### src/rtl/ahblite_switch_ctrl_if.sv
// ahblite_switch_ctrl_if: AHB-Lite slave-side bus signals for the switch controller.
interface ahblite_switch_ctrl_if;
    logic        HSEL;
    logic [31:0] HADDR;
    logic [1:0]  HTRANS;
    logic [2:0]  HSIZE;
    logic [3:0]  HPROT;
    logic        HWRITE;
    logic [31:0] HWDATA;
    logic        HREADY;
    logic        HREADYOUT;
    logic [31:0] HRDATA;
    logic        HRESP;
    modport master (
        output HSEL, HADDR, HTRANS, HSIZE, HPROT, HWRITE, HWDATA, HREADY,
        input  HREADYOUT, HRDATA, HRESP
    );
    modport slave (
        input  HSEL, HADDR, HTRANS, HSIZE, HPROT, HWRITE, HWDATA, HREADY,
        output HREADYOUT, HRDATA, HRESP
    );
endinterface

### src/rtl/ahblite_switch_ctrl.sv
// ahblite_switch_ctrl: AHB-Lite switch controller with 2-flop sync, edge flags and level irq.
// Define SWITCH_CTRL_DEBOUNCE_EN to add per-channel DEB_CYCLES debounce counters.
module ahblite_switch_ctrl #(
    parameter int NCH        = 4,
    parameter int DEB_CYCLES = 16
) (
    input  logic                 HCLK,
    input  logic                 HRESET,
    ahblite_switch_ctrl_if.slave bus,
    input  logic [NCH-1:0]       switch_in,
    output logic                 irq
);
    logic           ap_valid, ap_write, wr;
    logic [2:0]     ap_idx;
    logic [NCH-1:0] sync1, sync2, stable, stable_d, status, irq_en, edge_pol;
    logic [NCH-1:0] wdat, pol_now, edges, rd;
    logic           unused;

    assign unused = ^{bus.HADDR[31:5], bus.HADDR[1:0], bus.HTRANS[0], bus.HSIZE, bus.HPROT,
                      bus.HWDATA, DEB_CYCLES > 0};

    assign bus.HREADYOUT = 1'b1;
    assign bus.HRESP     = 1'b0;

    always_ff @(posedge HCLK) begin
        if (HRESET) begin
            ap_valid <= 1'b0;
            ap_write <= 1'b0;
            ap_idx   <= '0;
        end else if (bus.HREADY) begin
            ap_valid <= bus.HSEL & bus.HTRANS[1];
            ap_write <= bus.HWRITE;
            ap_idx   <= bus.HADDR[4:2];
        end
    end

    assign wr   = ap_valid & ap_write;
    assign wdat = bus.HWDATA[NCH-1:0];
    // a polarity write landing with an edge is judged by the new polarity
    assign pol_now = (wr && ap_idx == 3'd3) ? wdat : edge_pol;
    assign edges   = (stable ^ stable_d) & ~(stable ^ pol_now);

`ifdef SWITCH_CTRL_DEBOUNCE_EN
    localparam int CW = $clog2(DEB_CYCLES);
    logic [CW-1:0] cnt [NCH];
    always_ff @(posedge HCLK) begin
        if (HRESET) begin
            stable <= '0;
            for (int i = 0; i < NCH; i++) cnt[i] <= '0;
        end else begin
            for (int i = 0; i < NCH; i++) begin
                if (sync2[i] == stable[i]) cnt[i] <= '0;
                else if (cnt[i] == CW'(DEB_CYCLES - 1)) begin
                    stable[i] <= sync2[i];
                    cnt[i]    <= '0;
                end else cnt[i] <= cnt[i] + 1'b1;
            end
        end
    end
`else
    assign stable = sync2;
`endif

    always_ff @(posedge HCLK) begin
        if (HRESET) begin
            sync1    <= '0;
            sync2    <= '0;
            stable_d <= '0;
            status   <= '0;
            irq_en   <= '0;
            edge_pol <= '0;
        end else begin
            sync1    <= switch_in;
            sync2    <= sync1;
            stable_d <= stable;
            status   <= (status & ~((wr && ap_idx == 3'd1) ? wdat : '0)) | edges;
            edge_pol <= pol_now;
            if (wr && ap_idx == 3'd2) irq_en <= wdat;
        end
    end

    always_comb begin
        rd = ap_idx == 3'd0 ? stable   :
             ap_idx == 3'd1 ? status   :
             ap_idx == 3'd2 ? irq_en   :
             ap_idx == 3'd3 ? edge_pol :
             ap_idx == 3'd4 ? sync2    : '0;
    end

    assign bus.HRDATA = (ap_valid && !ap_write) ? 32'(rd) : '0;
    assign irq        = |(status & irq_en);
endmodule

### src/flat_wrapper.sv
// flat-port wrapper written by rule: the top's interface ports become plain ports
module ahblite_switch_ctrl_flat 
#(
    parameter int NCH        = 4,
    parameter int DEB_CYCLES = 16
)
  (HCLK, HRESET, switch_in, irq, bus_HSEL, bus_HADDR, bus_HTRANS, bus_HSIZE, bus_HPROT, bus_HWRITE, bus_HWDATA, bus_HREADY, bus_HREADYOUT, bus_HRDATA, bus_HRESP);
  ahblite_switch_ctrl_if bus_i ();
  input  logic HCLK;
  input  logic HRESET;
  input  logic [NCH-1:0] switch_in;
  output logic irq;
  input wire logic [$bits(bus_i.HSEL)-1:0] bus_HSEL;
  input wire logic [$bits(bus_i.HADDR)-1:0] bus_HADDR;
  input wire logic [$bits(bus_i.HTRANS)-1:0] bus_HTRANS;
  input wire logic [$bits(bus_i.HSIZE)-1:0] bus_HSIZE;
  input wire logic [$bits(bus_i.HPROT)-1:0] bus_HPROT;
  input wire logic [$bits(bus_i.HWRITE)-1:0] bus_HWRITE;
  input wire logic [$bits(bus_i.HWDATA)-1:0] bus_HWDATA;
  input wire logic [$bits(bus_i.HREADY)-1:0] bus_HREADY;
  output wire logic [$bits(bus_i.HREADYOUT)-1:0] bus_HREADYOUT;
  output wire logic [$bits(bus_i.HRDATA)-1:0] bus_HRDATA;
  output wire logic [$bits(bus_i.HRESP)-1:0] bus_HRESP;
  assign bus_i.HSEL = bus_HSEL;
  assign bus_i.HADDR = bus_HADDR;
  assign bus_i.HTRANS = bus_HTRANS;
  assign bus_i.HSIZE = bus_HSIZE;
  assign bus_i.HPROT = bus_HPROT;
  assign bus_i.HWRITE = bus_HWRITE;
  assign bus_i.HWDATA = bus_HWDATA;
  assign bus_i.HREADY = bus_HREADY;
  assign bus_HREADYOUT = bus_i.HREADYOUT;
  assign bus_HRDATA = bus_i.HRDATA;
  assign bus_HRESP = bus_i.HRESP;
  ahblite_switch_ctrl #(.NCH(NCH), .DEB_CYCLES(DEB_CYCLES)) u_core (.HCLK(HCLK), .HRESET(HRESET), .bus(bus_i), .switch_in(switch_in), .irq(irq));
endmodule
### config.mk
export PLATFORM = ihp-sg13g2
export DESIGN_NAME = ahblite_switch_ctrl_flat
export DESIGN_NICKNAME = d
export VERILOG_FILES = /design/src/rtl/ahblite_switch_ctrl_if.sv /design/src/rtl/ahblite_switch_ctrl.sv /design/src/flat_wrapper.sv
export SDC_FILE = /design/constraint.sdc
export NUM_CORES = 1
export LEC_CHECK = 0
export ABC_AREA = 1
export BUFFER_PORTS_ARGS = -buffer_cell sg13g2_buf_2
export CAP_MARGIN = 20
export CORE_ASPECT_RATIO = 1.4
export CORE_MARGIN = 18
export CORE_UTILIZATION = 48
export CTS_BUF_LIST = sg13g2_buf_4
export DETAILED_ROUTE_END_ITERATION = 8
export PLACE_DENSITY = 0.89
export SETUP_SLACK_MARGIN = 0.2
export SLEW_MARGIN = 20
export SYNTH_ARGS = -nofsm -noshare
export SYNTH_HDL_FRONTEND = slang
export SYNTH_SLANG_ARGS = --single-unit
### constraint.sdc
create_clock -name HCLK -period 2 [get_ports HCLK]
set_input_delay 0.4 -clock HCLK [delete_from_list [all_inputs] [get_ports HCLK]]
set_output_delay 0.4 -clock HCLK [all_outputs]
set_load 0.005 [all_outputs]
## Yosys cells after proc, flatten, opt, wreduce, memory -nomap -nowiden

Index checks and enable logic that the tools add are counted.

| word-level totals | value |
|---|---|
| flip-flop bits (word level) | 29 |
| bits of input ports | 82 |
| output and inout bits | 35 |

| operators by class | value |
|---|---|
| equal/unequal tests | 4 |
| mux-type cells | 8 |
| bitwise operators | 10 |
| reductions and logical operators | 7 |

Operator list:

| cell | count |
|---|---|
| $mux W4 | 8 |
| $and A4 B4 Y4 | 3 |
| $not A4 Y4 | 2 |
| $xor A4 B4 Y4 | 2 |
| $eq A3 B2 Y1 const B | 2 |
| $logic_and A1 B1 Y1 | 4 |
| $or A4 B4 Y4 | 1 |
| $reduce_or A4 Y1 | 1 |
| $eq A3 B1 Y1 const B | 1 |
| $eq A3 B3 Y1 const B | 1 |
| $logic_not A3 Y1 | 1 |
| $and A1 B1 Y1 | 2 |
| $logic_not A1 Y1 | 1 |

## Longest topological paths before layout

Gate-level depths: netlist of the first run.

| logic depth | value |
|---|---|
| depth in word-level cells | 7 |
| gate-level depth with buffers | 9 |
| gate-level depth less buffers | 9 |

## Worst setup path before layout of the first run

Ideal clock, no wire load.

| timing | value |
|---|---|
| path type | reg-to-output |
| start | reg u_core.ap_idx[1] |
| end | out bus_HRDATA[1] |
| data arrival time | 0.620 ns |
| data required time | 1.600 ns |
| setup slack | 0.980 ns |
| stages on the path, launching flop included | 5 |
| path buffers | 0 |
| cells stage by stage | dfrbpq_1 > nand2_2 > nor2_1 > a21oi_1 > a21oi_1 |

| between the ends | value |
|---|---|
| longest elaborated chain between the ends | 7 |
| elaborated cells on any way between the ends | 11 |

Ends and longest elaborated chain:

| item | RTL line | text |
|---|---|---|
| start: declaration | ahblite_switch_ctrl.sv:14 | `logic [2:0] ap_idx;` |
| start signal: assignment | ahblite_switch_ctrl.sv:33 | `ap_idx <= bus.HADDR[4:2];` |
| $eq A3 B3 Y1 | ahblite_switch_ctrl.sv:87 | `ap_idx == 3'd4 ? sync2 : '0;` |
| $mux W4 | ahblite_switch_ctrl.sv:87 |  |
| $mux W4 | ahblite_switch_ctrl.sv:86 | `ap_idx == 3'd3 ? edge_pol :` |
| $mux W4 | ahblite_switch_ctrl.sv:85 | `ap_idx == 3'd2 ? irq_en :` |
| $mux W4 | ahblite_switch_ctrl.sv:84 | `ap_idx == 3'd1 ? status :` |
| $mux W4 * | ahblite_switch_ctrl.sv:83 | `rd = ap_idx == 3'd0 ? stable :` |
| $mux W4 * | ahblite_switch_ctrl.sv:90 | `assign bus.HRDATA = (ap_valid && !ap_write) ? 32'(rd) : '0;` |
| end: declaration | flat_wrapper.sv:22 | `output wire logic [$bits(bus_i.HRDATA)-1:0] bus_HRDATA;` |

Mark *: on every way between the ends. The rest lies on a longest branch, timed or not.

## Worst setup path after layout of the first run

| timing | value |
|---|---|
| start | reg u_core.ap_idx[1] |
| end | out bus_HRDATA[2] |

The elaborated chain is that of the path after synthesis.

==> results of run 1 <==
[how the worst min path moves through the flow]
stage                          startpoint               end  slack [ns]  depth (start not counted)
after detailed placement  u_core.sync1[3]  u_core.stable[3]        0.25                          1
after floorplan           u_core.sync1[0]  u_core.stable[0]        0.25                          1
final                     u_core.sync1[3]  u_core.stable[3]        0.26                          1
after global placement    u_core.sync1[1]  u_core.stable[1]        0.25                          1
after global routing      u_core.sync1[3]  u_core.stable[3]        0.27                          1
after CTS                 u_core.sync1[3]  u_core.stable[3]        0.26                          1
[state kept, by name, summed over array words and instances (netlist names), 3 cells and up]
name             flops
u_core.stable_d      4
u_core.ap_idx        3
u_core.edge_pol      4
u_core.sync1         4
u_core.stable        4
u_core.status        4
u_core.irq_en        4
[cell type report]
cell class	instances	area, um^2	share of cell area, %
multi-input combinational	111	982	29.7
clock buffer	9	131	3.95
inverter	21	120	3.62
tie	59	428	12.9
timing repair buffer	24	212	6.41
clock inverter	3	16.3	0.493
sequential	29	1420	42.9
[metal layers]
metal / global-route usage, % / up-vias
Metal5: 0 / -
Metal2: 15.6 / 532
Metal4: 0 / 0
Metal3: 8.12 / 24
Metal1: - / 684
[worst max-delay path: stages (launching register included)]
cell	delay [ns]
dfrbpq_1	0.25
nand2_2	0.09
nor2_1	0.20
a22oi_1	0.11
a21oi_1	0.10
buf_2	0.10
[power by group]
| group | total (uW) | switching, uW | internal [uW] |
|---|---|---|---|
| logic | 68.2 | 43.6 | 24.6 |
| clock network | 307 | 139 | 169 |
| registers | 814 | 8.48 | 805 |
| total | 1190 | 191 | 998 |
[per-stage QoR]
stage | area, um^2 | util [%]
after global routing | 3310 | 59.6
after detailed placement | 3160 | 57.0
final | 3310 | 59.6
after CTS | 3310 | 59.6
after floorplan | 3190 | -
after global placement | 3160 | 57.0
[kinds of logic (layout without fill, tap and decap cells)]
| family | after synthesis | after routing |
|---|---|---|
| compound gates | 38 | 38 |
| buf+inv | 54 | 57 |
| flops | 29 | 29 |
| other cells | 2 | 59 |
| simple gates | 73 | 73 |
[cell usage in the layout (no fill, tap or decap)]
master / count
tiehi: 30
tielo: 29
dfrbpq_1: 29
inv_1: 23
nand2_1: 21
nor2b_1: 21
buf_2: 21
a21oi_1: 18
o21ai_1: 13
nor2_1: 12
nand3_1: 11
buf_4: 9
a22oi_1: 7
nand2_2: 5
buf_1: 3
inv_4: 1
nor2b_2: 1
nor3_2: 1
nand4_1: 1
==> out/results.txt, run 1 <==
Status - complete, no violations
Metal3 WL - 1970 um
FF-to-FF End - u_core.status[1]
Mapped Cells - 196
Post-Place Cells - 244
Max_cap viols - 0
CP Max Fanout - 5
WL Metal4 - 86 um
Dpl ws - 0.787 ns
Initial antenna violation count - 0
Power Dens Cells - 359 nW/um^2
Worst hold margin - 0.257 ns
Port Buffers - 21
Mapped Area - 2780 um^2
Seq/Total Area, Yosys - 51.2%
Max-fanout violation count - 0
Clock Pin Slew Worst Setup and Hold Paths - 0.04 ns
Peak supply drop - 6.10 mV
Area contributors post-synth - dfrbpq_1 51%, buf_1 8.6%, nor2b_1 6.9%, a21oi_1 5.9%, nand2_1 5.5%
Crit start category - flop
Layout cell share with drive strength beyond 1 - 14.8%
Starting density of the core - 50.0%
CP Data Required Time - 1.60 ns
Mux cell area share after synthesis - 0%
Uppermost layer routed - Metal4
Setup TNS - 0 ns
CP arrival - 1.06 ns
Final Wtd Congestion - 0.552
Crit Path Class - reg -> out
DIE AREA - 12600 um^2
# diodes - 0
Top cells by count, synth - 33 x buf_1, 29 x dfrbpq_1, 21 x nand2_1, 21 x nor2b_1, 20 x inv_1
IO Pins - 117
Yosys reg bits - 29
Post-route setup slack - 0.538 ns
RR Startpoint - u_core.ap_idx[0]
Measured slew at the worst slew-check pin - 0.230 ns
Layout area overhead - 19.2%
Slew HR - 90.8%
Count leader, synth - buf_1
First-pass GRT wire length - 7620 um
Filler cells - 324
Worst Skew - 0.00315 ns
Routed wire length - 4890 um
Area share of the largest cell type after synthesis - 51.2%
Resized cells post-CTS - 0
Clock Latency Late Sink - 0.21 ns
Pwr Total - 1190 uW
Final worst-path cycle share - 73.1%
Number of distinct library cells after synthesis - 17
GRT Overall Usage - 5.76%
Crit path from - u_core.ap_idx[1]
DRT iter0 DRCs - 61
R2R depth - 7
Syn avg cell area - 14.2 um^2
Cell Rows - 23
Final Hold Viols - 0
Fmax - 0.684 GHz
Antenna viol nets, final - 0
Wirelength per Cell - 19.1 um
Lkg Pwr - 0.148 uW
Top_reg_cell synth - dfrbpq_1
Post-synthesis compound-gate area fraction - 12.9%
Vias in the first global route - 1262
Core Area - 5550 um^2
Vias - 1240
End of the critical path - bus_HRDATA[2]
Final setup viols - 0
Via-to-Cell Ratio - 4.84
Simple-gate share of the synthesized area - 22.5%
Htree depth - 3
DR pass1 iterations - 4
Final Slew Violations - 0
CP Capture Type - output port
Non-Filler Instances - 256
Reg2reg setup slack - 0.91 ns
Root Driver - buf_4
Post-CTS setup buffers - 0
Min-Delay Path Class - reg -> reg
# Taps - 0
Synthesis Warnings - 1
Clk sink count - 29
Largest family of logic cells by synthesized area - simple AND/OR/NAND/NOR gates
Largest net degree at the start of global routing - 9
CTS Hold Bufs - 0
Post-DP HPWL - 3910 um
DRC viols - 0
Minimum clock period - 1.46 ns
RSZ-0062 raised after global routing - false
CTS tree - done
Die Width - 100 um
Final net count - 337
Synth area leader - dfrbpq_1
XOR/XNOR Fraction of Synth Area - 0%
Grt ovf - 0
Die Y - 126 um
Total CTS buffers - 9
Clock tree buffer depth - 2
Wl on Metal2 - 2840 um
No activity file was read; power rests on OpenSTA's default activity.
==> inputs of run 2 (changes only) <==
--- a/config.mk
+++ b/config.mk
@@ -5,15 +5,15 @@
 export SDC_FILE = /design/constraint.sdc
 export NUM_CORES = 1
 export LEC_CHECK = 0
-export ABC_AREA = 1
+export ABC_AREA = 0
 export BUFFER_PORTS_ARGS = -buffer_cell sg13g2_buf_2
 export CAP_MARGIN = 20
 export CORE_ASPECT_RATIO = 1.4
 export CORE_MARGIN = 18
-export CORE_UTILIZATION = 48
+export CORE_UTILIZATION = 45
 export CTS_BUF_LIST = sg13g2_buf_4
 export DETAILED_ROUTE_END_ITERATION = 8
-export PLACE_DENSITY = 0.89
+export PLACE_DENSITY = 0.83
 export SETUP_SLACK_MARGIN = 0.2
 export SLEW_MARGIN = 20
 export SYNTH_ARGS = -nofsm -noshare
==> constraint.sdc (replaced) <==
create_clock -name HCLK -period 1.5 [get_ports HCLK]
set_input_delay 0.3 -clock HCLK [delete_from_list [all_inputs] [get_ports HCLK]]
set_output_delay 0.3 -clock HCLK [all_outputs]
set_load 0.005 [all_outputs]
==> run 2 against run 1 <==
Register-to-register slack got worse by 0.59 ns. Sequential share of layout area decreased by 1.8 points. Synthesized area rose by 4.6%. Clock power grew 33%. Largest power group unchanged. Worst hold slack got worse by 0.027 ns. Global-route usage decreased by 0.26 points. Critical path depth did not move. Worst setup slack got worse by 0.32 ns. Final area is 4.7% higher. Power grew 34%.
==> out/results.txt, run 2 <==
Filler cells - 343
Post-route design area - 3460 um^2
Slew HR - 91.1%
Synthesis Warnings - 1
Top_reg_cell synth - dfrbpq_1
Setup TNS - 0 ns
Seq/Total Area, Yosys - 48.9%
Yosys reg bits - 29
Area of the multi-input gates - 1140 um^2
Final Slew Violations - 0
Dpl ws - 0.276 ns
Crit Path Class - reg -> out
Via-to-Cell Ratio - 4.91
Die Y - 131 um
CTS Hold Bufs - 0
Clock Latency Late Sink - 0.22 ns
Metal4 Track Usage GR - 0.141%
IO Pins - 117
Worst Skew - 0.00291 ns
Synth area leader - dfrbpq_1
Final Wtd Congestion - 0.508
Cell Rows - 24
Final Hold Viols - 0
Die Width - 104 um
DIE AREA - 13600 um^2
Lkg Pwr - 0.179 uW
DRC viols - 0
Largest stage delay, worst path - 0.23 ns
Mapped Area - 2900 um^2
Wirelength per Cell - 20.2 um
GRT Overall Usage - 5.50%
First-pass GRT wire length - 7870 um
Critical Path Slowest Stage Cell - dfrbpq_2
Layout area overhead - 19.3%
Final setup viols - 0
Core Area - 6100 um^2
Crit start category - flop
GR Util Metal2 - 14.6%
CP Max Fanout - 7
Syn avg cell area - 15.5 um^2
Grt ovf - 0
Critical-path cell list - mux2_1 -> a22oi_1 -> o21ai_1 -> nor2b_1 -> buf_2
CTS tree - done
Clock tree buffer depth - 2
Largest net degree at the start of global routing - 9
Final net count - 332
Root Driver - buf_4
Vias in the first global route - 1236
Mapped Cells - 187
Layout cell share with drive strength beyond 1 - 16.3%
Vias - 1233
Routed wire length - 5080 um
Post-route setup slack - 0.215 ns
Post-DP HPWL - 4050 um
Cell area after placement - 3270 um^2
# Taps - 0
DRT iter0 DRCs - 61
CP Capture Type - output port
# diodes - 0
Count leader, synth - buf_1
Min-Delay Path Class - in -> reg
GR Layer Usage Metal3 - 8.06%
CP arrival - 0.98 ns
Clock Pin Slew Worst Setup and Hold Paths - 0.04 ns
RSZ-0062 raised after global routing - true
Starting density of the core - 47.6%
Measured slew at the worst slew-check pin - 0.223 ns
Fmax - 0.778 GHz
Max-fanout violation count - 0
Htree depth - 3
Power Dens Cells - 459 nW/um^2
Area contributors post-synth - dfrbpq_1 49%, buf_1 8.8%, nor2b_1 8.1%, mux2_1 5.0%, nand3_1 4.7%
Top cells by count, synth - 35 x buf_1, 29 x dfrbpq_1, 26 x nor2b_1, 15 x nand3_1
Status - complete, no violations
Port Buffers - 21
Total CTS buffers - 9
Non-Filler Instances - 251
Clk sink count - 29
Most common cell after layout, fill and taps aside - tiehi
Register area - 1420 um^2
Minimum clock period - 1.28 ns
Antenna viol nets, final - 0
GRT Max-Usage Layer - Metal2
Peak supply drop - 3.95 mV
Final worst-path cycle share - 85.6%
Area share of the largest cell type after synthesis - 48.9%
Number of distinct library cells after synthesis - 23
DR pass1 iterations - 4
CP Data Required Time - 1.20 ns
Initial antenna violation count - 0
Post-Place Cells - 237
Commonest cells after routing, fill and taps aside - 30 x tiehi, 29 x tielo, 27 x dfrbpq_1
Max_cap viols - 0
Worst hold margin - 0.229 ns
[run 2: stage by stage]
stage	utilization, %	power [uW]
4_1_cts	56.7	1600
5_1_grt	56.8	1650
3_5_place_dp	53.7	1180
3_3_place_gp	53.7	1180
6_report	56.8	1590
2_1_floorplan	-	1170
[run 2: worst max-delay path: cells and delay by family, from the launching register on]
| kind | cells | cell delay, ns |
|---|---|---|
| AOI/OAI and AO/OA | 2 | 0.18 |
| DFF | 1 | 0.23 |
| buffers and inverters | 1 | 0.09 |
| and+or+nand+nor | 1 | 0.12 |
| muxes | 1 | 0.15 |
[run 2: worst paths after layout]
path,from,to,slack (ns),cells past startpoint
worst max-delay path,u_core.ap_idx[1],bus_HRDATA[1],0.22,5
worst min-delay path,switch_in[1],u_core.sync1[1],0.23,2
worst max register to register,u_core.ap_idx[2],u_core.status[0],0.32,6
worst min register to register,u_core.sync1[2],u_core.stable[2],0.26,1
[run 2: repair_timing]
| item | 4_1_cts | 5_1_grt |
|---|---|---|
| setup endpoints to repair | 4 | 4 |
| pin swaps | 0 | 1 |
| gates resized for setup | 8 | 1 |
| setup buffers | 1 | 1 |
| gates cloned | 0 | 0 |
[run 2: power breakdown]
| group | switching (uW) | internal (uW) |
|---|---|---|
| clock | 183 | 225 |
| combinational | 53.7 | 43.8 |
| sequential | 11.2 | 1070 |
[run 2: final cells by class]
type	instances	share of cell area, %
Clock buffer	9	3.77
Clock inverter	3	0.471
Inverter	3	0.524
Multi-Input combinational cell	114	32.8
Sequential cell	29	41.1
Tie cell	59	12.4
Timing Repair Buffer	34	8.96
[run 2: cell families after synthesis]
group           share of synthesized area, %
flops                                   48.9
buf+inv                                 11.4
simple gates                            23.6
compound gates                          10.5
other cells                            0.500
mux                                     5.00
[run 2: layer usage]
| metal | routed length [um] | vias to the layer above |
|---|---|---|
| Metal1 | - | 691 |
| Metal2 | 2820 | 509 |
| Metal3 | 2120 | 33 |
| Metal4 | 147 | 0 |
| Metal5 | 0 | - |
==> inputs of run 3 (changes only) <==
--- a/config.mk
+++ b/config.mk
@@ -9,13 +9,11 @@
 export BUFFER_PORTS_ARGS = -buffer_cell sg13g2_buf_2
 export CAP_MARGIN = 20
 export CORE_ASPECT_RATIO = 1.4
-export CORE_MARGIN = 18
 export CORE_UTILIZATION = 45
 export CTS_BUF_LIST = sg13g2_buf_4
 export DETAILED_ROUTE_END_ITERATION = 8
 export PLACE_DENSITY = 0.83
 export SETUP_SLACK_MARGIN = 0.2
-export SLEW_MARGIN = 20
 export SYNTH_ARGS = -nofsm -noshare
 export SYNTH_HDL_FRONTEND = slang
 export SYNTH_SLANG_ARGS = --single-unit
==> run 3 against run 2 <==
Clock power is essentially flat. Power grew 0.47%. Combinational power grew 7%. Final area grew 1.5%. Worst setup slack lost 0.080 ns. Worst hold slack gained 0.0045 ns. First-iteration DRC count shrank 25%. Maximum frequency shrank 5.9%. Register-to-register slack gained 0.03 ns. Die area shrank 1.7%. Critical path depth grew 1.
==> out/results.txt, run 3 (synthesis gave the netlist of run 2 again) <==
Status - complete, no violations
Vias - 1265
Clock tree buffer depth - 2
FF-to-FF End - u_core.status[2]
RSZ-0062 raised after global routing - true
Grt ovf - 0
Routed wire length - 5170 um
DRC viols - 0
Setup TNS - 0 ns
Critical Path Slowest Stage Cell - dfrbpq_2
Crit Path Class - reg -> out
GR Layer Usage Metal3 - 8.12%
Die Y - 130 um
RR Startpoint - u_core.ap_idx[2]
Minimum clock period - 1.36 ns
Die Width - 103 um
First-pass GRT wire length - 7630 um
DRT iter0 DRCs - 46
Core Area - 6100 um^2
Metal4 Track Usage GR - 0.250%
Clock Pin Slew Worst Setup and Hold Paths - 0.04 ns
Starting density of the core - 47.6%
Slew HR - 91.3%
Cell family with most CP delay - simple AND/OR/NAND/NOR gates
CTS tree - done
Largest net degree at the start of global routing - 9
Final Wtd Congestion - 0.522
Final net count - 338
Largest stage delay, worst path - 0.23 ns
Power Dens Cells - 454 nW/um^2
GRT Max-Usage Layer - Metal2
Post-DP HPWL - 4010 um
Final Hold Viols - 0
Worst Skew - 0.00603 ns
Root Driver - buf_4
GRT Overall Usage - 5.45%
CP arrival - 1.06 ns
Via-to-Cell Ratio - 4.92
Layout cell share with drive strength beyond 1 - 15.2%
Antenna viol nets, final - 0
Register area - 1420 um^2
Fmax - 0.733 GHz
Max_cap viols - 0
Area of the multi-input gates - 1140 um^2
GR Util Metal2 - 14.2%
Htree depth - 3
Min-Delay Path Class - in -> reg
# diodes - 0
Vias in the first global route - 1263
Total CTS buffers - 9
Crit start category - flop
IO Pins - 117
Final Slew Violations - 0
Most common cell after layout, fill and taps aside - tiehi
Commonest cells after routing, fill and taps aside - 30 x tiehi, 29 x tielo, 28 x dfrbpq_1
Lkg Pwr - 0.174 uW
Max-fanout violation count - 0
Crit path buf inv count - 2
Pwr Total - 1600 uW
Wirelength per Cell - 20.1 um
DR pass1 iterations - 4
Port Buffers - 21
Initial antenna violation count - 0
Worst Hold End - u_core.sync1[3]
Critical-path cell list - buf_8 -> nor2b_2 -> a22oi_1 -> o21ai_1 -> nor2b_1 -> buf_2
Filler cells - 344
Critical hold path startpoint - switch_in[3]
Measured slew at the worst slew-check pin - 0.217 ns
R2R depth - 6
Layout area overhead - 21.1%
Reg2reg setup slack - 0.35 ns
Cell Rows - 24
Hold Crit Depth - 2
# Taps - 0
CTS Hold Bufs - 0
Final setup viols - 0
Clock Latency Late Sink - 0.22 ns
Final worst-path cycle share - 91.0%
Final Core Density - 57.6%
DIE AREA - 13400 um^2
Clk sink count - 29
CP Capture Type - output port
CP Data Required Time - 1.20 ns
Peak supply drop - 2.99 mV
CP Max Fanout - 5
-- run 3: cell types whose count changed in the layout (fill, tap and decap cells not counted) --
cell      change
buf_8         +1
dfrbpq_2      -1
inv_2         -1
buf_4         -1
inv_1         +1
nor2b_1       -1
buf_2         -1
nor2b_2       +1
buf_1         +7
dfrbpq_1      +1
-- run 3: worst max path at each step --
stage	from	end	slack [ns]	cells after the start
after floorplan	u_core.ap_idx[1]	bus_HRDATA[0]	0.44	6
after global placement	u_core.ap_idx[1]	bus_HRDATA[2]	0.29	6
after detailed placement	u_core.ap_idx[1]	bus_HRDATA[2]	0.27	6
after CTS	u_core.ap_idx[1]	bus_HRDATA[1]	0.15	6
after global routing	u_core.ap_idx[1]	bus_HRDATA[0]	0.07	6
final	u_core.ap_idx[1]	bus_HRDATA[0]	0.14	6
-- run 3: layout make-up --
class,count,area share (%)
Clock buffer,9,3.72
Clock inverter,3,0.465
Inverter,3,0.465
Multi-Input combinational cell,114,32.4
Sequential cell,29,40.5
Tie cell,59,12.2
Timing Repair Buffer,40,10.3
-- run 3: timing repair --
action / CTS / global route
pin swaps: 2 / 3
setup buffers: 3 / 3
endpoints found under the setup margin: 4 / 4
resized for setup: 5 / 0
hold endpoints to repair: 0 / 0
-- run 3: power by group --
part	internal [uW]	switching, uW
Sequential	1070	10.9
Clock	225	185
Combinational	47.7	56.1
Total	1340	252
-- run 3: metal layers --
layer / routed length (um) / share of wire [%]
Metal2: 2890 / 56
Metal3: 2130 / 41
Metal4: 150 / 2.9
Metal5: 0 / 0
-- run 3: per-stage QoR --
step / instances / worst slack, ns / hold WS (ns) / area [um^2]
floorplan: 244 / 0.444 / 0.246 / 3320
global placement: 239 / 0.286 / 0.248 / 3290
detailed placement: 239 / 0.273 / 0.251 / 3290
CTS: 254 / 0.152 / 0.226 / 3490
global route: 257 / 0.0672 / 0.202 / 3510
finish: 257 / 0.135 / 0.234 / 3510
